===== config.mk =====
export PLATFORM = asap7
export DESIGN_NAME = clk_div_bank
export DESIGN_NICKNAME = d
export VERILOG_FILES = /design/src/rtl/clk_div_bank.sv
export SDC_FILE = /design/constraint.sdc
export NUM_CORES = 1
export LEC_CHECK = 0
export BUFFER_PORTS_ARGS = -buffer_cell BUFx2_ASAP7_75t_R
export CAP_MARGIN = 0
export CORE_MARGIN = 1
export CORE_UTILIZATION = 25
export CORNER = BC
export CTS_CLUSTER_DIAMETER = 8
export DETAILED_ROUTE_END_ITERATION = 10
export PLACE_DENSITY_LB_ADDON = 0.3
export SYNTH_ARGS = -nofsm -noshare
export SYNTH_HDL_FRONTEND = slang
export SYNTH_SLANG_ARGS = --single-unit

===== constraint.sdc =====
# times in ps, capacitances in fF
create_clock -name clk -period 379 [get_ports clk]
set_clock_uncertainty 15 [all_clocks]
set_input_delay 37.9 -clock clk [delete_from_list [all_inputs] [get_ports clk]]
set_output_delay 37.9 -clock clk [all_outputs]
set_load 0.5 [all_outputs]

===== src/rtl/clk_div_bank.sv =====
// Bank of NCH runtime-programmable clock dividers sharing one source clock.
// Each channel gives a 50%-duty divided clock (even or odd ratio) and a period-start tick.
module clk_div_bank #(
   parameter int NCH     = 4,
   parameter int DW      = 8,
   parameter int DEF_DIV = 2
) (
   input  logic              clk,
   input  logic              rst,
   input  logic [NCH-1:0]    en,
   input  logic [NCH*DW-1:0] cfg_div,
   input  logic              cfg_valid,
   output logic              cfg_ready,
   input  logic              sync,
   output logic [NCH-1:0]    clk_out,
   output logic [NCH-1:0]    tick
);

   // Ratios below 2 cannot produce a clock, so they are clamped to 2.
   function automatic logic [DW-1:0] fix_ratio(input logic [DW-1:0] r);
      return (r < DW'(2)) ? DW'(2) : r;
   endfunction

   // High-phase length ceil(n/2); one extra bit so the maximum ratio cannot overflow.
   function automatic logic [DW:0] half_up(input logic [DW-1:0] n);
      logic [DW:0] t;
      t = {1'b0, n} + {{DW{1'b0}}, 1'b1};
      return t >> 1;
   endfunction

   logic [NCH-1:0] pend;
   logic           xfer;

   assign cfg_ready = ~|pend;
   assign xfer      = cfg_valid & cfg_ready;

   for (genvar i = 0; i < NCH; i++) begin : g_ch
      logic          run;
      logic [DW-1:0] cnt;
      logic [DW-1:0] n_act;
      logic [DW-1:0] p_rat;
      logic          pend_r;
      logic          pos;
      logic          neg;
      logic          tk;
      logic [DW-1:0] fld;
      logic [DW-1:0] p_eff;
      logic          pend_eff;
      logic [DW-1:0] cnt_inc;
      logic [DW:0]   h;
      logic          wrap;

      assign fld      = fix_ratio(cfg_div[i*DW +: DW]);
      assign pend_eff = xfer | pend_r;
      assign p_eff    = xfer ? fld : p_rat;
      assign cnt_inc  = cnt + DW'(1);
      assign h        = half_up(n_act);
      assign wrap     = (cnt == n_act - DW'(1));

      always_ff @(posedge clk or negedge rst) begin
         if (!rst) begin
            run    <= 1'b0;
            cnt    <= '0;
            n_act  <= DW'(DEF_DIV);
            p_rat  <= DW'(DEF_DIV);
            pend_r <= 1'b0;
            pos    <= 1'b0;
            tk     <= 1'b0;
         end else begin
            if (xfer)
               p_rat <= fld;
            if (!run) begin
               // Idle channels take a new ratio immediately; there is no period to protect.
               cnt    <= '0;
               pend_r <= 1'b0;
               if (pend_eff)
                  n_act <= p_eff;
               run <= en[i];
               pos <= en[i];
               tk  <= en[i];
            end else if (sync) begin
               cnt    <= '0;
               pos    <= 1'b1;
               tk     <= 1'b1;
               pend_r <= 1'b0;
               if (pend_eff)
                  n_act <= p_eff;
            end else if (wrap) begin
               // Period boundary: the only point where ratio changes or a stop may land.
               cnt    <= '0;
               pend_r <= 1'b0;
               if (pend_eff)
                  n_act <= p_eff;
               run <= en[i];
               pos <= en[i];
               tk  <= en[i];
            end else begin
               cnt <= cnt_inc;
               pos <= ({1'b0, cnt_inc} < h);
               tk  <= 1'b0;
               if (xfer)
                  pend_r <= 1'b1;
            end
         end
      end

      // Half-cycle delayed copy of pos trims the odd-ratio high phase to N/2.
      always_ff @(negedge clk or negedge rst) begin
         if (!rst)
            neg <= 1'b0;
         else
            neg <= pos;
      end

      assign pend[i]    = pend_r;
      assign clk_out[i] = n_act[0] ? (pos & neg) : pos;
      assign tick[i]    = tk;
   end

endmodule


Yosys cells after proc, flatten, opt, wreduce, memory -nomap -nowiden
Index checks and enable logic that the tools add are counted.
{"block": "classes", "bitwise_logic": 9, "eq_ne": 12, "add_sub_neg": 12, "n_lt_le_gt_ge": 8, "n_mux": 89, "reduce_logical": 2}
{"cell": "$mux W8", "n": 36}
{"cell": "$mux W1", "n": 53}
{"cell": "$add A8 B1 Y9 const B", "n": 4}
{"cell": "$add A8 B1 Y8 const B", "n": 4}
{"cell": "$eq A8 B8 Y1", "n": 4}
{"cell": "$lt A8 B2 Y1 const B", "n": 4}
{"cell": "$lt A8 B8 Y1", "n": 4}
{"cell": "$sub A8 B1 Y8 const B", "n": 4}
{"cell": "$ne A4 B3 Y1 const B", "n": 4}
{"cell": "$ne A3 B2 Y1 const B", "n": 4}
{"cell": "$and A1 B1 Y1", "n": 5}
{"cell": "$or A1 B1 Y1", "n": 4}
{"cell": "$reduce_or A4 Y1", "n": 1}
{"cell": "$logic_not A1 Y1", "n": 1}
{"block": "totals", "register_bits": 116, "wordCells": 164, "out_inout_bits": 9, "in_bits": 40}

Depth between registers and ports, before layout
Gate-level depths: netlist of the first run.
{"block": "logic_depth", "word_depth": 8, "depth_mapped": 11, "mapped_depth_nobuf": 8}

==> results of run 1 <==
[registers in the layout (all words and copies together), names as in the netlist]
name / count
g_ch.n_act: 32
g_ch.p_rat: 32
g_ch.tk: 4
g_ch.run: 4
g_ch.pos: 4
g_ch.pend_r: 4
g_ch.cnt: 32
g_ch.neg: 4
[per-layer routing]
layer,up-vias,share of wire (%),global-route usage [%]
M1,2943,-,-
M2,4265,43,12.6
M3,235,49,10.4
M4,41,5.2,1.24
M5,0,2.2,1.50
M6,0,0,0
M7,-,0,0
[cell usage in the layout (no fill, tap or decap), types with 6 or more instances in the layout]
cell / synthesis / layout
OA21x2: 62 / 62
DFFASRHQNx1: 116 / 116
OR2x2: 17 / 17
AOI22x1: 9 / 9
NOR2x1: 27 / 27
NAND2x1: 61 / 60
NAND3x1: 7 / 7
AND2x2: 42 / 42
AOI21x1: 20 / 20
AND3x1: 21 / 21
OR4x1: 14 / 14
XOR2x2: 20 / 20
BUFx2: 35 / 161
BUFx10: 0 / 16
AND4x1: 6 / 6
TIEHIx1: 1 / 116
OA211x2: 7 / 7
AO22x1: 11 / 11
XNOR2x2: 40 / 40
OAI21x1: 18 / 18
OR3x1: 40 / 40
INVx1: 70 / 73
AO21x1: 54 / 54
BUFx3: 8 / 14
AO221x1: 7 / 7
OAI22x1: 6 / 6
[path summary, 6_finish.rpt]
check / to / cells past startpoint / slack (ps)
worst min-delay path: g_ch[0].tk$_DFF_PN0_ / 5 / 3
min in group asynchronous: g_ch[1].n_act[1]$_DFFE_PN1P_ / 5 / 17
max in group asynchronous: g_ch[0].neg$_DFF_NN0_ / 4 / 156
worst max-delay path: clk_out[1] / 2 / 2
worst min register to register: g_ch[3].pend_r$_DFFE_PN0P_ / 1 / 28
worst max register to register: g_ch[2].n_act[0]$_DFFE_PN0P_ / 8 / 66
[Yosys cell counts, drive strengths merged (17+ instances only)]
master	n	area (um2)
OR3	40	3.50
AO21	56	4.93
BUF	50	4.30
XNOR2	41	6.59
NAND2	61	5.34
OA21	62	6.33
AOI21	20	2.33
AND2	42	3.67
OR2	17	1.49
AND3	21	1.84
NOR2	27	2.36
DFFASRHQN	116	44.0
OAI21	18	2.10
INV	70	3.06
XOR2	20	3.21
[layout make-up]
| type | instances | area [um2] |
|---|---|---|
| fillers | 1963 | 292 |
| multi-input cells | 512 | 55.2 |
| flip-flops and latches | 116 | 44.0 |
| repair buffers | 176 | 13.1 |
| tie cells | 116 | 5.07 |
| well taps | 152 | 4.43 |
| clock buffers | 20 | 4.01 |
| inverters | 69 | 3.02 |
| clock inverters | 15 | 1.09 |
[timing repair]
action                                  in CTS  in global routing
endpoints found under the hold margin       97                  2
gates resized for setup                      3                  1
endpoints found under the setup margin       3                  4
pin swaps                                    1                  0
hold buffers                               116                  2
[cells by family (layout without fill, tap and decap cells)]
family / count (synthesis) / after routing
AOI/OAI and AO/OA: 204 / 204
xor gates and xnor gates: 61 / 61
buffers and inverters: 120 / 280
DFF: 116 / 116
other: 1 / 116
and+or+nand+nor: 247 / 247
[tightest hold or removal path: stages]
cell and delay, ps:
BUFx2 10, BUFx2 12, BUFx2 12, INVx1 8, OAI22x1 10
[power by group through the flow]
stage	Clock, W	Combinational (W)	Sequential, W
floorplan	0.00000388	0.00108	0.000702
finish	0.000537	0.00108	0.000826
global route	0.000564	0.00113	0.000842
CTS	0.000549	0.00108	0.000828
global placement	0.00000388	0.000988	0.000835
detailed placement	0.00000388	0.000994	0.000835
[per-stage QoR]
stage | power, W | setup WS [ps]
after floorplan | 0.00178 | 80.1
after global placement | 0.00183 | 74.2
after detailed placement | 0.00183 | 71.9
after CTS | 0.00246 | -0.580
after global routing | 0.00254 | -6.63
final | 0.00244 | 1.58
==> impl_metrics.tcl, run 1 <==
set metrics [dict create \
    status "finished clean" \
    ir_drop_uv 4300 \
    synthAdderAreaFrac_pct 0 \
    critPathTopFamily "flip-flops" \
    vias 7484 \
    grt_overflow 0 \
    hpwl_um 1520 \
    synth_ff_type "DFFASRHQNx1" \
    drt_iter0_drc 112 \
    rsz0062_at_grt "yes" \
    final_layout_size_suffix_gt1_share_pct 39.2 \
    power_density_nw_per_um2 18800 \
    ys_seq_area_share_pct 41.3 \
    cp-start-kind "flop" \
    maxSlewHeadroom_pct 64.9 \
    slew_violations 0 \
    drt_pass1_iterations 3 \
    hp-class "in -> reg" \
    arrival_ps 325 \
    wl_m2_um 919 \
    pwr-share-seq_pct 33.8 \
    power.share.clock_pct 22.0 \
    pin_count 49 \
    final_hold_viol_count 0 \
    ys_ff_latch 116 \
    cp_data_required_time_ps 326 \
    gp_congestion 0.539 \
    p_leak_nw 69.1 \
    place_area_um2 116 \
    whs_ps 2.64 \
    power.internal_w 0.00155 \
    crit_chain "AOI21x1 > BUFx3" \
    synth_cell_type_count 38 \
    post-route-util_pct 30.8 \
    switching_share_pct 36.5 \
    groute.usage.overall_pct 5.26 \
    dp.cells 1024 \
    die_area_um2 513 \
    postCtsSetupRepairBufs 0 \
    r2r-start "g_ch[2].n_act[1]$_DFFE_PN1P_" \
    clkLatencyLatePin_ps 63 \
    crit_path_end_kind "output pin" \
    drv_cap 0 \
    clock-sinks 116 \
    cp_slowest_stage_delay_ps 40 \
    cts.path.max_buffers 2 \
    grt_max_degree 56 \
    root_buffer "BUFx4" \
    comb_power_share_pct 44.2 \
    setup-tns-final_ps 0 \
    core_um2 422 \
    clk_pin_slew_ps 11 \
    start_util_pct 25.2 \
    num-nets-final 1052 \
    grt_pass1_vias 6936 \
    synth_comb_area_leader "simple AND/OR/NAND/NOR gates" \
    wl_um 2120 \
    crit_start "g_ch[1].neg$_DFF_NN0_" \
    worst-slew-pin-transition_ps 112 \
    m3_length_um 1040 \
    grt_first_pass_wirelength_um 3460 \
    synth_compound_area_share_pct 21.1 \
    routed-wl-m4_um 111 \
    yosysWarnings 1 \
    syn_area_um2 107 \
    die_h_um 22.6 \
    ant_nets 0 \
    cp_num_buf_inv 1 \
    port_buffers 48 \
    viasPerCell 6.36 \
    post_drt_wl_per_cell_um 1.80 \
    n_antenna_cell 0 \
    worstPathMaxFanout 1 \
    worstSetupPathType "reg -> out" \
    switchingPower_w 0.000892 \
    avgSynthCellArea_um2 0.142 \
    finalSetupViolCount 0 \
    cpMaxStageDelayCell "DFFASRHQNx1" \
    area_delta_synth_final_pct 21.9 \
    synth-simple-area-share_pct 21.4 \
    final_design_area_no_fill_um2 130 \
    fin_cells 1176 \
    htreeDepth 4 \
    cts_tree "built" \
    drc 0 \
    min-delay-start "en[0]" \
    rows 76 \
    syn_inst 749 \
    die_w_um 22.6 \
    synthArstFlopShare_pct 100 \
    synthXorXnorAreaFrac_pct 9.20 \
    cts_buffers 17 \
]
No activity file was read; power rests on OpenSTA's default activity.
==> inputs of run 2 (changes only) <==
--- a/config.mk
+++ b/config.mk
@@ -10,6 +10,7 @@
 export CORE_MARGIN = 1
 export CORE_UTILIZATION = 25
 export CORNER = BC
+export CTS_BUF_LIST = BUFx8_ASAP7_75t_R
 export CTS_CLUSTER_DIAMETER = 8
 export DETAILED_ROUTE_END_ITERATION = 10
 export PLACE_DENSITY_LB_ADDON = 0.3
==> impl_metrics.tcl, run 2 (synthesis results as in run 1) <==
set metrics [dict create \
    num-nets-final 979 \
    crit_path_end_kind "output pin" \
    area_delta_synth_final_pct 16.2 \
    grt_first_pass_wirelength_um 3330 \
    dp.cells 1024 \
    cpMaxStageDelayCell "DFFASRHQNx1" \
    grtUsagem4_pct 1.23 \
    reg_top3 "g_ch.cnt (32), g_ch.n_act (32), g_ch.p_rat (32)" \
    grt_pass1_vias 6565 \
    cp-start-kind "flop" \
    start_util_pct 25.2 \
    cts_resized 0 \
    clock-sinks 116 \
    fin_cells 1103 \
    cts_tree "built" \
    cp_num_buf_inv 1 \
    clkLatencyLatePin_ps 49 \
    rows 76 \
    ant_nets 0 \
    vias 7144 \
    hp-class "in -> reg" \
    die_w_um 22.6 \
    grt_max_degree 56 \
    final_hold_viol_count 0 \
    die_h_um 22.6 \
    slew_violations 0 \
    viasPerCell 6.48 \
    wl_um 2060 \
    hpwl_um 1520 \
    final_layout_size_suffix_gt1_share_pct 34.5 \
    worstPathMaxFanout 1 \
    finalSetupViolCount 0 \
    cp_data_required_time_ps 326 \
    groute.usage.overall_pct 5.08 \
    drc 0 \
    cp_slowest_stage_delay_ps 40 \
    mostFrequentLayoutCells "116 x DFFASRHQNx1, 116 x TIEHIx1, 92 x BUFx2" \
    die_area_um2 513 \
    drt_iter0_drc 153 \
    power_density_nw_per_um2 18300 \
    ctsHoldBuffers 44 \
    post_drt_wl_per_cell_um 1.86 \
    post-route-util_pct 29.3 \
    setup-tns-final_ps 0 \
    htreeDepth 4 \
    status "finished clean" \
    rsz0062_at_grt "no" \
    gp_congestion 0.539 \
    worst-slew-pin-transition_ps 111 \
    port_buffers 48 \
    grtUsagem3_pct 9.86 \
    pin_count 49 \
    drv_cap 0 \
    critPathTopFamily "flip-flops" \
    n_antenna_cell 0 \
    busiest_layer "M2" \
    grt_overflow 0 \
    core_um2 422 \
    root_buffer "BUFx8" \
    postCtsSetupRepairBufs 0 \
    clk_pin_slew_ps 13 \
    cts_buffers 17 \
    worstSetupPathType "reg -> out" \
    m2_usage_pct 12.3 \
    p_leak_nw 64.5 \
    maxSlewHeadroom_pct 65.5 \
    cts.path.max_buffers 2 \
    ir_drop_uv 3710 \
    reg2reg_slack_ps 67 \
    crit_chain "AOI21x1 > BUFx2" \
    drt_pass1_iterations 3 \
    arrival_ps 311 \
]
run 2: power by group:
group	switching [W]	leakage, nW	internal, W	total, W
sequential	0.000209	13.5	0.000615	0.000825
combinational	0.000440	47.5	0.000561	0.00100
clock	0.000212	3.54	0.000234	0.000446
total	0.000861	64.5	0.00141	0.00227
run 2: layer usage:
layer	vias up	wire length (um)
M7	-	0
M1	2797	-
M4	42	100
M5	0	47
M2	4103	910
M3	202	997
M6	0	0
run 2: worst paths after layout:
path / end / start / cells after the start
worst max register to register: g_ch[2].n_act[0]$_DFFE_PN0P_ / g_ch[2].n_act[1]$_DFFE_PN1P_ / 8
worst min-delay path: g_ch[2].p_rat[1]$_DFF_PN1_ / cfg_div[17] / 4
min in group asynchronous: g_ch[2].pos$_DFF_PN0_ / rst / 3
max in group asynchronous: g_ch[1].neg$_DFF_NN0_ / rst / 3
worst max-delay path: clk_out[1] / g_ch[1].neg$_DFF_NN0_ / 2
worst min register to register: g_ch[3].p_rat[1]$_DFF_PN1_ / g_ch[3].p_rat[1]$_DFF_PN1_ / 1
run 2: area by class of cell:
type                    instances  area [um2]
repair buffers                103        7.73
flip-flops and latches        116        44.0
clock buffers                  18        3.15
fillers                      1935         298
clock inverters                17        1.21
inverters                      69        3.02
well taps                     152        4.43
tie cells                     116        5.07
multi-input cells             512        55.2
run 2: tightest hold or removal path: stages:
cell     delay [ps]
BUFx2            10
BUFx2            13
INVx1             6
AOI22x1           9
run 2: metrics by stage:
stage                     worst slack [ps]  power (W)  cell area [um2]  hold slack (ps)
after floorplan                       80.1    0.00178              112            -2.89
after global placement                74.2    0.00183              116             22.6
after detailed placement              71.9    0.00183              116             21.8
after CTS                             13.4    0.00229              124            0.171
after global routing                  8.41    0.00236              124            0.695
final                                 15.5    0.00227              124             2.44
==> inputs of run 3 (changes only) <==
--- a/config.mk
+++ b/config.mk
@@ -5,6 +5,7 @@
 export SDC_FILE = /design/constraint.sdc
 export NUM_CORES = 1
 export LEC_CHECK = 0
+export ABC_AREA = 1
 export BUFFER_PORTS_ARGS = -buffer_cell BUFx2_ASAP7_75t_R
 export CAP_MARGIN = 0
 export CORE_MARGIN = 1
==> impl_metrics.tcl, run 3 <==
set metrics [dict create \
    synth_largest_area_cell "DFFASRHQNx1" \
    gp_congestion 0.534 \
    grt_pass1_vias 7237 \
    syn_area_um2 117 \
    slew_violations 0 \
    synth_compound_area_share_pct 13.2 \
    grt_first_pass_wirelength_um 3540 \
    synth_ff_type "DFFASRHQNx1" \
    synthArstFlopShare_pct 100 \
    final_hold_viol_count 0 \
    num-nets-final 1148 \
    synth_comb_area_leader "simple AND/OR/NAND/NOR gates" \
    ir_drop_uv 4030 \
    arrival_ps 310 \
    yosysWarnings 1 \
    synth_cell_type_count 31 \
    synthXorXnorAreaFrac_pct 11.1 \
    ant_nets 0 \
    cp_data_required_time_ps 326 \
    setup-tns-final_ps 0 \
    die_w_um 23.7 \
    crit_chain "AOI21x1 > BUFx2" \
    drt_pass1_iterations 3 \
    ys_ff_latch 116 \
    ctsHoldBuffers 46 \
    worstPathMaxFanout 1 \
    cts_resized 0 \
    finalSetupViolCount 0 \
    n_fill_cell 2174 \
    worst-slew-pin-transition_ps 142 \
    synthAdderAreaFrac_pct 0.112 \
    reg_top3 "g_ch.cnt (32), g_ch.n_act (32), g_ch.p_rat (32)" \
    fin_ws_ps 15.9 \
    final_layout_size_suffix_gt1_share_pct 23.0 \
    n_antenna_cell 0 \
    postCtsSetupRepairBufs 0 \
    pin_count 49 \
    synth-simple-area-share_pct 32.4 \
    p_leak_nw 72.2 \
    post-route-util_pct 29.8 \
    power_density_nw_per_um2 21200 \
    hp-class "in -> reg" \
    worstSetupPathType "reg -> out" \
    whs_ps 3.36 \
    mostFrequentLayoutCells "192 x NAND2x1, 135 x NOR2x1, 119 x INVx1" \
    clkLatencyLatePin_ps 49 \
    yosys-top-cells-area "DFFASRHQNx1 38%, NAND2x1 14%, NOR2x1 10%, XOR2x2 9.3%, OAI21x1 5.2%" \
    wl_um 2180 \
    grt_overflow 0 \
    cpMaxStageDelayCell "DFFASRHQNx1" \
    die_h_um 23.7 \
    layout_commonest_cell "NAND2x1" \
    groute.usage.overall_pct 4.96 \
    register_area_um2 44.0 \
    cts_buffers 17 \
    cp-start-kind "flop" \
    grt_max_degree 57 \
    htreeDepth 4 \
    synth_top_area_share_pct 37.5 \
    clk_pin_slew_ps 13 \
    cts.path.max_buffers 2 \
    area_delta_synth_final_pct 17.3 \
    ys_seq_area_share_pct 37.5 \
    cts_tree "built" \
    hpwl_um 1700 \
    avgSynthCellArea_um2 0.132 \
    viasPerCell 5.83 \
    start_util_pct 25.4 \
    clock-sinks 116 \
    drt_iter0_drc 97 \
    rows 79 \
    post_drt_wl_per_cell_um 1.70 \
    status "finished clean" \
    cp_slowest_stage_delay_ps 40 \
    synth.most_common_cell "NAND2x1" \
    root_buffer "BUFx8" \
    maxSlewHeadroom_pct 55.6 \
    syn_inst 887 \
    place_ws_ps 74.1 \
    port_buffers 48 \
    crit_path_end_kind "output pin" \
    rsz0062_at_grt "no" \
    synth_common_cells "192 x NAND2x1, 135 x NOR2x1, 116 x DFFASRHQNx1, 116 x INVx1, 68 x XOR2x2" \
    die_area_um2 559 \
    drv_cap 0 \
    drc 0 \
    vias 7459 \
    multi_input_area_um2 66.6 \
    core_um2 461 \
]
run 3: area by class of cell:
| cell class | instances | share of cell area [%] |
|---|---|---|
| inverters | 118 | 3.79 |
| well taps | 158 | 3.35 |
| repair buffers | 102 | 5.51 |
| tie cells | 116 | 3.69 |
| clock buffers | 18 | 2.29 |
| clock inverters | 18 | 0.944 |
| flip-flops and latches | 116 | 32.0 |
| multi-input cells | 633 | 48.4 |
run 3: report_power, final:
group / switching, W / total, W / internal (W)
registers: 0.000156 / 0.000793 / 0.000636
clock network: 0.000211 / 0.000447 / 0.000236
logic: 0.000959 / 0.00167 / 0.000714
run 3: cells by family (layout without fill, tap and decap cells):
kind of cell,count (synthesis),count (layout)
AND/OR/NAND/NOR,412,412
AO/OA/AOI/OAI,139,139
buffers and inverters,137,256
flip-flops,116,116
XOR/XNOR,81,81
adder cells (fa/ha/maj),1,1
other,1,116
run 3: path summary, 6_finish.rpt:
path	startpoint	to	slack, ps	cells past startpoint
max reg2reg	g_ch[1].n_act[0]$_DFFE_PN0P_	g_ch[1].n_act[5]$_DFFE_PN0P_	85	11
min in group asynchronous	rst	g_ch[2].pos$_DFF_PN0_	9	3
min	cfg_div[16]	g_ch[2].p_rat[0]$_DFF_PN0_	3	4
min reg2reg	g_ch[0].p_rat[1]$_DFF_PN1_	g_ch[0].p_rat[1]$_DFF_PN1_	23	1
max	g_ch[3].neg$_DFF_NN0_	clk_out[3]	16	2
max in group asynchronous	rst	g_ch[1].neg$_DFF_NN0_	166	2
run 3: routing by layer:
| metal | track usage [%] | up-vias | wire length [um] |
|---|---|---|---|
| M6 | 0 | 0 | 0 |
| M7 | 0 | - | 0 |
| M3 | 9.80 | 183 | 1070 |
| M5 | 1.45 | 0 | 56 |
| M2 | 11.5 | 4169 | 945 |
| M1 | - | 3063 | - |
| M4 | 1.52 | 44 | 104 |
run 3: through the flow:
| stage | power, W | area (um2) | cells |
|---|---|---|---|
| 2_1_floorplan | 0.00231 | 122 | 1002 |
| 3_3_place_gp | 0.00247 | 130 | 1195 |
| 3_5_place_dp | 0.00248 | 130 | 1195 |
| 4_1_cts | 0.00294 | 137 | 1276 |
| 5_1_grt | 0.00304 | 137 | 1279 |
| 6_report | 0.00291 | 137 | 1279 |
run 3: worst max-delay path, delay by kind of cell (launching register included):
kind,cells,cell delay [ps]
AOI/OAI and AO/OA,1,10
buffers and inverters,1,15
DFF,1,40
